--- src/rtl/tick_scheduler.sv ---
`default_nettype none
// ============================================================================
// Module   : tick_scheduler
// Purpose  : Three programmable-period clock-enable strobes, round-robin
//            arbitrated so at most one subsystem is strobed per cycle.
// Revision : 1.0  initial release
// ============================================================================
module tick_scheduler #(
    parameter int          PERIOD_WIDTH    = 32,
    parameter int unsigned DEFAULT_PERIOD0 = 500000,
    parameter int unsigned DEFAULT_PERIOD1 = 833333,
    parameter int unsigned DEFAULT_PERIOD2 = 1000000
) (
    input  logic                    clock,
    input  logic                    reset,
    input  logic                    enable,
    input  logic                    cfg_valid,
    output logic                    cfg_ready,
    input  logic [1:0]              cfg_channel,
    input  logic [PERIOD_WIDTH-1:0] cfg_period,
    output logic [2:0]              tick,
    output logic [2:0]              pending,
    output logic [2:0]              overrun,
    input  logic                    overrun_clear
);

    localparam logic [1:0] c_ST_RESET = 2'd0;
    localparam logic [1:0] c_ST_IDLE  = 2'd1;
    localparam logic [1:0] c_ST_APPLY = 2'd2;

    logic [PERIOD_WIDTH-1:0] r_period  [3];
    logic [PERIOD_WIDTH-1:0] r_counter [3];
    logic [2:0]              r_pending;
    logic [2:0]              r_overrun;
    logic [2:0]              r_tick;
    logic [1:0]              r_rr_ptr;
    logic [1:0]              r_state;
    logic                    r_cfg_ready;
    logic [1:0]              r_cfg_channel;
    logic [PERIOD_WIDTH-1:0] r_cfg_period;

    logic [2:0]              w_apply;
    logic [2:0]              w_expire;
    logic [2:0]              w_eligible;
    logic [2:0]              w_grant;
    logic [2:0]              w_new_overrun;
    logic [1:0]              w_grant_idx;
    logic                    w_grant_any;
    logic [2:0]              w_scan;
    logic [PERIOD_WIDTH-1:0] w_cfg_period_sat;

    assign w_cfg_period_sat = (r_cfg_period == '0) ? PERIOD_WIDTH'(1) : r_cfg_period;

    for (genvar gi = 0; gi < 3; gi++) begin : g_chan
        assign w_apply[gi]  = (r_state == c_ST_APPLY) && (r_cfg_channel == 2'(gi));
        // A channel being reprogrammed has its counter reset, so it cannot expire.
        assign w_expire[gi] = enable && !w_apply[gi]
                              && (r_counter[gi] == r_period[gi] - PERIOD_WIDTH'(1));
    end

    // A channel under reprogramming is excluded so its pending bit is dropped, not ticked.
    assign w_eligible = r_pending & ~w_apply;

    always_comb begin
        w_grant     = 3'b000;
        w_grant_idx = r_rr_ptr;
        w_grant_any = 1'b0;
        w_scan      = 3'd0;
        for (int k = 0; k < 3; k++) begin
            w_scan = {1'b0, r_rr_ptr} + 3'(k);
            if (w_scan >= 3'd3) begin
                w_scan = w_scan - 3'd3;
            end
            if (!w_grant_any && w_eligible[w_scan[1:0]]) begin
                w_grant_any = 1'b1;
                w_grant_idx = w_scan[1:0];
            end
        end
        if (w_grant_any) begin
            w_grant[w_grant_idx] = 1'b1;
        end
    end

    assign w_new_overrun = w_expire & r_pending & ~w_grant;

    always_ff @(posedge clock) begin
        if (reset) begin
            r_period[0]   <= PERIOD_WIDTH'(DEFAULT_PERIOD0);
            r_period[1]   <= PERIOD_WIDTH'(DEFAULT_PERIOD1);
            r_period[2]   <= PERIOD_WIDTH'(DEFAULT_PERIOD2);
            for (int i = 0; i < 3; i++) begin
                r_counter[i] <= '0;
            end
            r_pending     <= 3'b000;
            r_overrun     <= 3'b000;
            r_tick        <= 3'b000;
            r_rr_ptr      <= 2'd0;
            r_state       <= c_ST_RESET;
            r_cfg_ready   <= 1'b0;
            r_cfg_channel <= 2'd0;
            r_cfg_period  <= '0;
        end else begin
            for (int i = 0; i < 3; i++) begin
                if (w_apply[i]) begin
                    r_period[i]  <= w_cfg_period_sat;
                    r_counter[i] <= '0;
                end else if (enable) begin
                    r_counter[i] <= w_expire[i] ? '0 : r_counter[i] + PERIOD_WIDTH'(1);
                end
            end

            // Expiry beats grant on the same channel; reprogramming beats both.
            r_pending <= ((r_pending & ~w_grant) | w_expire) & ~w_apply;
            r_overrun <= (overrun_clear ? 3'b000 : r_overrun) | w_new_overrun;
            r_tick    <= w_grant;
            if (w_grant_any) begin
                r_rr_ptr <= (w_grant_idx == 2'd2) ? 2'd0 : w_grant_idx + 2'd1;
            end

            case (r_state)
                c_ST_RESET: begin
                    r_state     <= c_ST_IDLE;
                    r_cfg_ready <= 1'b1;
                end
                c_ST_IDLE: begin
                    if (cfg_valid && r_cfg_ready) begin
                        r_state       <= c_ST_APPLY;
                        r_cfg_ready   <= 1'b0;
                        r_cfg_channel <= cfg_channel;
                        r_cfg_period  <= cfg_period;
                    end
                end
                c_ST_APPLY: begin
                    r_state     <= c_ST_IDLE;
                    r_cfg_ready <= 1'b1;
                end
                default: begin
                    r_state     <= c_ST_RESET;
                    r_cfg_ready <= 1'b0;
                end
            endcase
        end
    end

    assign cfg_ready = r_cfg_ready;
    assign tick      = r_tick;
    assign pending   = r_pending;
    assign overrun   = r_overrun;

endmodule
`default_nettype wire

--- config.mk ---
export PLATFORM = ihp-sg13g2
export DESIGN_NAME = tick_scheduler
export DESIGN_NICKNAME = d
export VERILOG_FILES = /design/src/rtl/tick_scheduler.sv
export SDC_FILE = /design/constraint.sdc
export NUM_CORES = 1
export LEC_CHECK = 0
export BUFFER_PORTS_ARGS = -buffer_cell sg13g2_buf_2
export CORE_ASPECT_RATIO = 2
export CORE_UTILIZATION = 35
export DETAILED_ROUTE_END_ITERATION = 8
export MAX_ROUTING_LAYER = Metal4
export PLACE_DENSITY_LB_ADDON = 0.15
export SLEW_MARGIN = 20
export SYNTH_ARGS = -nofsm -noshare
export SYNTH_HDL_FRONTEND = slang
export SYNTH_SLANG_ARGS = --single-unit
--- constraint.sdc ---
create_clock -name clock -period 2.5 [get_ports clock]
set_input_delay 0.375 -clock clock [delete_from_list [all_inputs] [get_ports clock]]
set_output_delay 0.375 -clock clock [all_outputs]
set_load 0.03 [all_outputs]
# == After elaboration in Yosys (flattened, before gate mapping) ==
# Memory sizes are Yosys's and may differ from the RTL's.
# Index checks and enable logic that the tools add are counted.
# word_totals
ff_bits,48
ram_bits,192
elab_cells,138
mem_count,2
# classes
n_addsub,12
magnitude_cmp,8
n_eq_ne,9
mux,58
bitwise,18
n_reduce_logical,23
# mem_list
name,depth,width,read_ports,rd_clocked_by_memory_dff,write_ports,line_no,text
r_counter,3,32,3,0,3,32,logic [PERIOD_WIDTH-1:0] r_counter [3];
r_period,3,32,3,0,3,31,logic [PERIOD_WIDTH-1:0] r_period [3];
# op_table
operator,n
$mux 32,13
$add 32x1->32 const B,3
$eq 32x32->1,3
$sub 32x1->32 const B,3
$logic_not 32->1,1
$mux 1,29
$mux 2,8
$and 3x3->3,5
$logic_and 1x1->1,13
$lt 2x3->1 const B,4
$or 1x1->1,9
$bmux 1 s2,3
$eq 2x2->1 const B,3
$ge 3x2->1 const B,2
$mux 3,2
$not 3->3,2
$or 3x3->3,2
$sub 2x2->2 const B,3
$logic_not 1->1,5
$eq 2x1->1 const B,2
$logic_not 2->1,2
$pmux 2 s2,1
$add 2x1->3 const B,1
$add 2x2->3 const B,1
8 further kinds,8

# == Logic depth before layout (Yosys ltp) ==
# Gate-level depths: netlist (run 1).
# logic_depth
ltp_word,22
ltp_mapped,16

# == Least setup slack after synthesis (run 1) ==
# No wires, ideal clock.
# synth_timing
path_type,reg-to-reg
startpoint,memory r_counter[1][3]
endpoint,memory r_counter[1][29]
setup_time_ps,119
arrival_time_ps,1820
required_time_ps,2381
slack_ps,561
path_stages_with_launch,16
path_buffers,6
cell_sequence,dfrbpq_1 buf_2 and4_1 buf_4 and4_1 buf_2 and2_1 buf_2 and4_1 buf_4 and4_1 buf_2 nand4_1 or2_1 nand3b_1 nand3_1
# synth_lines
element,line_no
start: declaration,32

==> results.toml, run 1 <==
[power]
peakVddDrop_mv = 8.00
power.density_nw_per_um2 = 292
leakage_nw = 3170
p_total_mw = 9.20

[placed_design]
port_buffers = 48
gp_congestion = 0.577
hpwl_um = 52100

[synth]
synthCells = 1992
yosysWarningCount = 1
netlist_top_cells_count = "nand2_1, dfrbpq_1, buf_1"
synth.avg_cell_area_um2 = 14.3
synth_flop_cell = "dfrbpq_1"
yosys.cell_count.top_type = "nand2_1"
synth_area_leaders = "dfrbpq_1, nand2_1, o21ai_1"
mappedNetlistArea_um2 = 28500
ys_seq_elements = 239
synth_top_area_frac = 0.411
yosysUniqueCellTypes = 35
yosysTopAreaCell = "dfrbpq_1"
seq_area_frac_synth = 0.411

[timing]
rsz0062_at_grt = "no"
finalSetupViolCount = 0
final.setup.tns_ps = 0
fin_crit_sh = 0.949
max-slew-margin-rel = 0.767
drv_fanout = 0
min_period_ps = 2370
clock_skew_ps = 9.33
fmax_mhz = 422
worstMarginPinSlew_ps = 584
maxSlewViolCount = 0
hold_viol = 0

[clocking]
cts_tree = "done"
cts_root_buf = "buf_16"
insertion_delay_ps = 270
cts_buffers = 39
cts_sinks = 239
clkTransAtPathRegs_ps = 30
holdBufCountCts = 0
cts.path.max_buffers = 3
h-tree-depth = 3

[global_route]
gr-usage-metal3 = 0.0937
antenna_found_initial = 0
overflow = 0
grt_use_metal4 = 0.00861
grt_pass1_vias = 13057
grt_use_total = 0.112
grt_max_degree = 9
top_usage_layer = "Metal2"
grt_use_metal2 = 0.237
grt_pass1_wl_um = 96100

[detailed_routing]
vias_per_cell = 6.27
drc = 0
drtAntennaViolNets = 0
drt_wl_total_um = 63800
first_pass_iters = 5
dr_total_vias = 13827
drtIter0Drc = 899
wl_per_cell_um = 28.9

[setup_path]
end_kind = "register"
crit_cells = 12
rr_worst_depth = 12
cp_top_family = "simple AND/OR/NAND/NOR gates"
worstPathMaxFanout = 8
critPathArrivalTime_ps = 2520
critPathLaunchType = "register"
cp.required_ps = 2640
critPathMaxStageDelay_ps = 430
path_cells = "nor4_1 > nand4_1 > buf_1 > or4_1 > and4_1 > a21oi_1 > and4_1 > a21oi_2 > buf_8 > buf_1 > nand3b_1 > nand3_1"
slowest_stage = "nor4_1"
critPathKind = "register to register"
critPathBufInv = 3

[finish]
layout.nets = 2244
multiInputGateArea_um2 = 13800
area_growth_pct = 10.8
antenna_cells = 0
fill_cells = 5207
drive_gt1_frac = 0.0630
seq_area_um2 = 11700

[floorplan]
ioPinCount = 49
start_util = 0.353
row_count = 106
well_tap_count = 0
dieArea_um2 = 104000
die_x_um = 237
coreArea_um2 = 80600
die_h_um = 438

[run_status]
status = "finished clean"

[hold_path]
hold_class = "input pin to register"
min_path_cells = 3

[flow_run]
drv_cap = 0
## timing repair
action,CTS,global route
setup endpoints to repair,0,32
resized for setup,0,1
setup buffers,0,5
## metrics by stage
step                      instance area [um^2]  std cells  worst slack, ps  hold WS (ps)  utilization
after detailed placement                 29600       2159              133           293        0.368
after global placement                   29600       2159              158           291        0.368
after floorplan                          30200       2230              561           270            -
after global routing                     31600       2206             13.5           227        0.392
final                                    31600       2206              128           281        0.392
after CTS                                31500       2201              106           226        0.391
## cell usage in the layout, fill, tap and decap left out, types with 20 or more instances in the layout
| cell type | n |
|---|---|
| a21oi_1 | 128 |
| and2_1 | 41 |
| and3_1 | 20 |
| and4_1 | 32 |
| buf_1 | 137 |
| buf_16 | 43 |
| buf_2 | 65 |
| dfrbpq_1 | 239 |
| inv_1 | 84 |
| mux2_1 | 32 |
| nand2_1 | 262 |
| nand2b_1 | 31 |
| nand3_1 | 77 |
| nand3b_1 | 56 |
| nand4_1 | 62 |
| nor2_1 | 95 |
| nor2b_1 | 30 |
| nor3_1 | 76 |
| nor4_1 | 37 |
| o21ai_1 | 183 |
| or2_1 | 32 |
| tiehi | 239 |
| xnor2_1 | 47 |
| xor2_1 | 51 |
## area by class of cell
type,count,share of cell area
repair buffers,218,0.0618
clock buffers,41,0.0589
inverters,83,0.0143
tie cells,239,0.0550
flip-flops and latches,239,0.371
multi-input cells,1385,0.439
clock inverters,1,0.000173
## where the power goes
part	switching (mW)	internal, mW
logic	0.229	0.125
registers	0.0423	5.19
clock network	1.23	2.39
total	1.50	7.70
## tightest hold or removal path, stage by stage
cell     delay, ps
buf_2           60
nand2_1         30
a21oi_1         50
## cell families (layout without fill, tap and decap cells)
| group | Yosys count | in the layout | share of synthesized area |
|---|---|---|---|
| XOR/XNOR | 98 | 98 | 0.0500 |
| other | 1 | 239 | 0.000255 |
| multiplexers | 32 | 32 | 0.0204 |
| AO/OA/AOI/OAI | 360 | 360 | 0.121 |
| buffers and inverters | 367 | 343 | 0.102 |
| flip-flops | 239 | 239 | 0.411 |
| AND/OR/NAND/NOR | 895 | 895 | 0.294 |
## state kept, by name, indices dropped and copies added (netlist names)
register	cells
r_period	96
r_counter	96
r_cfg_channel	2
r_cfg_period	32
tick	3
overrun	3
r_rr_ptr	2
pending	3
r_state	2
## path summary, 6_finish.rpt
| kind | startpoint | endpoint | slack (ps) |
|---|---|---|---|
| worst max register to register | r_period[0][51]$_DFFE_PP_ | r_counter[1][22]$_SDFFCE_PP0P_ | 130 |
| worst min-delay path | cfg_period[5] | r_cfg_period[5]$_SDFFE_PP0P_ | 280 |
| worst max-delay path | r_period[0][51]$_DFFE_PP_ | r_counter[1][22]$_SDFFCE_PP0P_ | 130 |
| worst min register to register | r_period[0][94]$_DFFE_PP_ | r_period[0][94]$_DFFE_PP_ | 300 |
## per-layer routing
| layer | routed length (um) | up-vias |
|---|---|---|
| Metal1 | - | 7120 |
| Metal3 | 20700 | 472 |
| Metal4 | 4340 | 0 |
| Metal2 | 38800 | 6235 |
| Metal5 | 0 | - |
(Power assumes the default switching activity.)
==> run 2, diff against run 1 <==
--- a/config.mk
+++ b/config.mk
@@ -7,6 +7,7 @@
 export LEC_CHECK = 0
 export BUFFER_PORTS_ARGS = -buffer_cell sg13g2_buf_2
 export CORE_ASPECT_RATIO = 2
+export CORE_MARGIN = 25
 export CORE_UTILIZATION = 35
 export DETAILED_ROUTE_END_ITERATION = 8
 export MAX_ROUTING_LAYER = Metal4
==> run 2 against run 1 <==
Against the previous run: non-clock buffer count fell by 4; sequential share of layout area rose by 0.28 points; setup slack improved by 39 ps; clock skew rose by 1.3 ps; register-to-register slack improved by 40 ps; critical path depth did not move.
==> results.toml, run 2 (synthesis results as in run 1) <==
[floorplan]
ioPinCount = 49
coreArea_um2 = 80600
well_tap_count = 0
die_h_um = 453
dieArea_um2 = 114000
start_util = 0.353
die_x_um = 252
row_count = 106

[global_route]
antenna_found_initial = 0
grt_use_total = 0.103
grt_max_degree = 9
grt_pass1_wl_um = 96500
grt_pass1_vias = 13051
overflow = 0

[detailed_routing]
first_pass_iters = 5
dr_total_vias = 13714
wl_per_cell_um = 29.3
vias_per_cell = 6.23
drtIter0Drc = 976
drt_wl_total_um = 64500
routed-wl-metal3_um = 21200
drtAntennaViolNets = 0
drc = 0
wl_metal4_um = 4000
metal2Wirelength_um = 39400

[setup_path]
worstPathMaxFanout = 8
critPathKind = "register to register"
reg2reg_from = "r_period[0][36]$_SDFFCE_PN1P_"
end_kind = "register"
rr_worst_depth = 12
slowest_stage = "and4_1"
path_cells = "nor4_2 > buf_1 > nand4_1 > xnor2_1 > or4_1 > nor4_1 > and4_1 > a21oi_2 > buf_1 > buf_1 > nand3b_1 > nand3_1"
critPathLaunchType = "register"
crit_top_cell = "buf_1"
critPathArrivalTime_ps = 2470
cp.required_ps = 2640
r2r-end = "r_counter[1][29]$_SDFFCE_PP0P_"
critPathMaxStageDelay_ps = 290
ff2ff_setup_slack_ps = 170

[timing]
final.setup.tns_ps = 0
maxSlewViolCount = 0
min_period_ps = 2330
max-slew-margin-rel = 0.786
finalSetupViolCount = 0
rsz0062_at_grt = "no"
fmax_mhz = 429
worstMarginPinSlew_ps = 537
clock_skew_ps = 10.6
drv_fanout = 0
hold_viol = 0
fin_crit_sh = 0.933

[clocking]
clkTransAtPathRegs_ps = 30
cts_sinks = 239
cts_tree = "done"
cts.path.max_buffers = 3
cts_root_buf = "buf_16"
cts_buffers = 39
h-tree-depth = 3
holdBufCountCts = 0
insertion_delay_ps = 270

[finish]
area_growth_pct = 10.0
final_common_cell = "nand2_1"
layout.nets = 2240
antenna_cells = 0
drive_gt1_frac = 0.0568
largestRegisters = "r_counter x96, r_period x96, r_cfg_period x32"
fill_cells = 5191
multiInputGateArea_um2 = 13900
stdcell_area_um2 = 31300
mostFrequentLayoutCells = "nand2_1, dfrbpq_1, tiehi"
seq_area_um2 = 11700

[power]
peakVddDrop_mv = 4.72
leakage_nw = 3190
power.density_nw_per_um2 = 294

[hold_path]
min_from = "cfg_period[7]"
hold_class = "input pin to register"
min_path_cells = 3
holdPathEnd = "r_cfg_period[7]$_SDFFE_PP0P_"

[placed_design]
port_buffers = 48
gp_congestion = 0.579
place_area_um2 = 29400
hpwl_um = 52900

[flow_run]
drv_cap = 0

[run_status]
status = "finished clean"
run 2: worst max-delay path by stage:
stage | from | end | slack (ps) | cells after the start
2_1_floorplan | r_counter[1][3]$_SDFFCE_PP0P_ | r_counter[1][29]$_SDFFCE_PP0P_ | 560 | 15
3_3_place_gp | r_period[0][35]$_DFFE_PP_ | r_counter[1][29]$_SDFFCE_PP0P_ | 160 | 12
3_5_place_dp | r_period[0][35]$_DFFE_PP_ | r_counter[1][29]$_SDFFCE_PP0P_ | 150 | 12
4_1_cts | r_period[0][35]$_DFFE_PP_ | r_counter[1][2]$_SDFFCE_PP0P_ | 130 | 12
5_1_grt | r_period[0][50]$_DFFE_PP_ | r_counter[1][29]$_SDFFCE_PP0P_ | 2 | 11
6_report | r_period[0][36]$_SDFFCE_PN1P_ | r_counter[1][29]$_SDFFCE_PP0P_ | 170 | 12
run 2: through the flow:
step | util | instances | worst slack (ps) | power, mW | hold slack [ps]
5_1_grt | 0.389 | 2202 | 2.18 | 9.45 | 216
4_1_cts | 0.388 | 2201 | 129 | 9.25 | 204
2_1_floorplan | - | 2230 | 561 | 5.50 | 270
3_5_place_dp | 0.365 | 2159 | 153 | 5.61 | 293
3_3_place_gp | 0.365 | 2159 | 156 | 5.61 | 291
6_report | 0.389 | 2202 | 167 | 9.20 | 279
run 2: worst max-delay path, delay by kind of cell, from the launching register on:
| kind | cells | cell delay, ps |
|---|---|---|
| AO/OA/AOI/OAI | 1 | 90 |
| XOR/XNOR | 1 | 130 |
| buffers and inverters | 3 | 480 |
| flip-flops | 1 | 240 |
| AND/OR/NAND/NOR | 7 | 1270 |
run 2: final cells by class:
class / count / share of cell area
Clock buffer: 41 / 0.0594
Clock inverter: 1 / 0.000174
Tie cell: 239 / 0.0554
Sequential cell: 239 / 0.374
Inverter: 83 / 0.0144
Multi-Input combinational cell: 1385 / 0.442
Timing Repair Buffer: 214 / 0.0544
run 2: where the power goes:
| part | switching, mW | internal [mW] |
|---|---|---|
| Combinational | 0.230 | 0.116 |
| Sequential | 0.0431 | 5.19 |
| Clock | 1.23 | 2.39 |
| Total | 1.50 | 7.69 |
run 2: layer usage:
metal   part of all wire  global-route usage
Metal2              0.61               0.217
Metal3              0.33              0.0874
Metal4             0.062             0.00812
Metal5                 0                   -
run 2: what timing repair did:
item,4_1_cts,5_1_grt
endpoints found under the setup margin,0,12
setup buffers,0,1
gates resized for setup,0,2
==> run 3, diff against run 2 <==
==> constraint.sdc (replaced) <==
create_clock -name clock -period 2 [get_ports clock]
set_input_delay 0.3 -clock clock [delete_from_list [all_inputs] [get_ports clock]]
set_output_delay 0.3 -clock clock [all_outputs]
set_load 0.03 [all_outputs]
==> run 3 against run 2 <==
Against the previous run: the flow now finishes with violations (setup timing); fmax increased by 16%; highest routed layer unchanged; via count increased by 4.4%; sequential share of layout area fell by 2.5 points; routed wire length up 3.8%; critical path type unchanged.
==> results.toml, run 3 (synthesis results as in run 1) <==
[detailed_routing]
vias_per_cell = 6.03
drtAntennaViolNets = 0
wl_metal4_um = 2430
wl_per_cell_um = 28.2
metal2Wirelength_um = 42300
drt_wl_total_um = 67000
first_pass_iters = 5
drc = 0
dr_total_vias = 14315
routed-wl-metal3_um = 22200
drtIter0Drc = 836

[clocking]
cts_sinks = 239
cts_buffers = 39
insertion_delay_ps = 270
cts.path.max_buffers = 3
cts_tree = "done"
h-tree-depth = 3
clkTransAtPathRegs_ps = 20
cts_root_buf = "buf_16"

[timing]
rsz0062_at_grt = "yes"
drv_fanout = 0
hold_viol = 0
final.setup.tns_ps = -26.2
fin_crit_sh = 1.01
maxSlewViolCount = 0
finalSetupViolCount = 2
max-slew-margin-rel = 0.796
clock_skew_ps = 8.45
min_period_ps = 2020
fmax_mhz = 496
timing.final.ws_setup_ps = -18.1
worstMarginPinSlew_ps = 511
holdWs_ps = 214

[global_route]
grt_max_degree = 9
grt_use_total = 0.106
antenna_found_initial = 0
overflow = 0
grt_pass1_vias = 13551
grt_pass1_wl_um = 99200

[finish]
drive_gt1_frac = 0.106
fill_cells = 5143
layout.nets = 2410
utilization = 0.417
final_common_cell = "buf_1"
largestRegisters = "r_counter x96, r_period x96, r_cfg_period x32"
area_growth_pct = 18.2
layoutNonFillerInstCount = 2372
mostFrequentLayoutCells = "buf_1, nand2_1, tiehi"
antenna_cells = 0

[setup_path]
critPathLaunchType = "register"
crit_top_cell = "nor4_2"
startpoint = "r_period[0][36]$_SDFFCE_PN1P_"
critPathMaxStageDelay_ps = 240
worstPathMaxFanout = 5
critPathArrivalTime_ps = 2160
cp.required_ps = 2150
slowest_stage = "and4_2"
critPathBufInv = 4
reg2reg_from = "r_period[0][36]$_SDFFCE_PN1P_"
end_kind = "register"
critPathKind = "register to register"
path_cells = "buf_8 > xor2_1 > buf_4 > nor4_2 > nor4_2 > or4_1 > nor4_2 > and4_2 > a21oi_2 > buf_8 > buf_16 > a21oi_1 > o21ai_1"
cp_top_family = "simple AND/OR/NAND/NOR gates"

[run_status]
violations = "setup timing"
status = "finished, violations left"

[hold_path]
hold_class = "input pin to register"
min_from = "cfg_period[7]"

[floorplan]
well_tap_count = 0
die_x_um = 252
start_util = 0.353
die_h_um = 453
coreArea_um2 = 80600
ioPinCount = 49
dieArea_um2 = 114000
row_count = 106

[placed_design]
gp_congestion = 0.569
port_buffers = 48
hpwl_um = 54500
placed_cells = 2296

[power]
peakVddDrop_mv = 6.74
power.density_nw_per_um2 = 345
leakage_nw = 3060

[flow_run]
drv_cap = 0
## run 3: path summary, 6_finish.rpt
| path | endpoint | slack (ps) | cells past startpoint |
|---|---|---|---|
| max | r_counter[1][6]$_SDFFCE_PP0P_ | -20 | 13 |
| min | r_cfg_period[7]$_SDFFE_PP0P_ | 210 | 3 |
| max reg2reg | r_counter[1][6]$_SDFFCE_PP0P_ | -20 | 13 |
| min reg2reg | overrun[0]$_SDFF_PP0_ | 310 | 2 |
## run 3: through the flow
step | total power [mW] | setup WS (ps) | instance area [um^2]
5_1_grt | 11.9 | -154 | 33600
3_5_place_dp | 7.05 | -157 | 30700
2_1_floorplan | 6.88 | 60.8 | 30200
3_3_place_gp | 7.04 | -148 | 30700
4_1_cts | 11.6 | -17.5 | 32700
6_report | 11.6 | -18.1 | 33600
## run 3: layout make-up
cell class / instances / area, um^2 / share of cell area
clock buffers: 41 / 1860 / 0.0553
repair buffers: 384 / 3630 / 0.108
clock inverters: 1 / 5.44 / 0.000162
inverters: 83 / 452 / 0.0134
flip-flops and latches: 239 / 11700 / 0.349
tie cells: 239 / 1730 / 0.0516
multi-input cells: 1385 / 14200 / 0.423
## run 3: worst reg2reg max path: cells and delay by family (launching register included)
family | cells | stage delay (ps)
flops | 1 | 210
compound gates | 3 | 310
buf+inv | 4 | 410
xor+xnor | 1 | 110
simple gates | 5 | 870
## run 3: report_power, final
group          total (mW)  switching [mW]  internal [mW]
clock network        4.57            1.58           2.99
registers            6.53          0.0445           6.49
logic               0.518           0.317          0.201
total                11.6            1.94           9.67
## run 3: layer usage
metal | vias up | share of wire | track usage
Metal5 | - | 0 | -
Metal3 | 344 | 0.33 | 0.0914
Metal1 | 7469 | - | -
Metal2 | 6502 | 0.63 | 0.227
Metal4 | 0 | 0.036 | 0.00154
## run 3: timing repair
item,CTS,global route
hold buffers,0,0
gates resized for setup,24,104
setup buffers,5,31
gates cloned,0,0
endpoints found under the setup margin,81,99
pin swaps,10,80
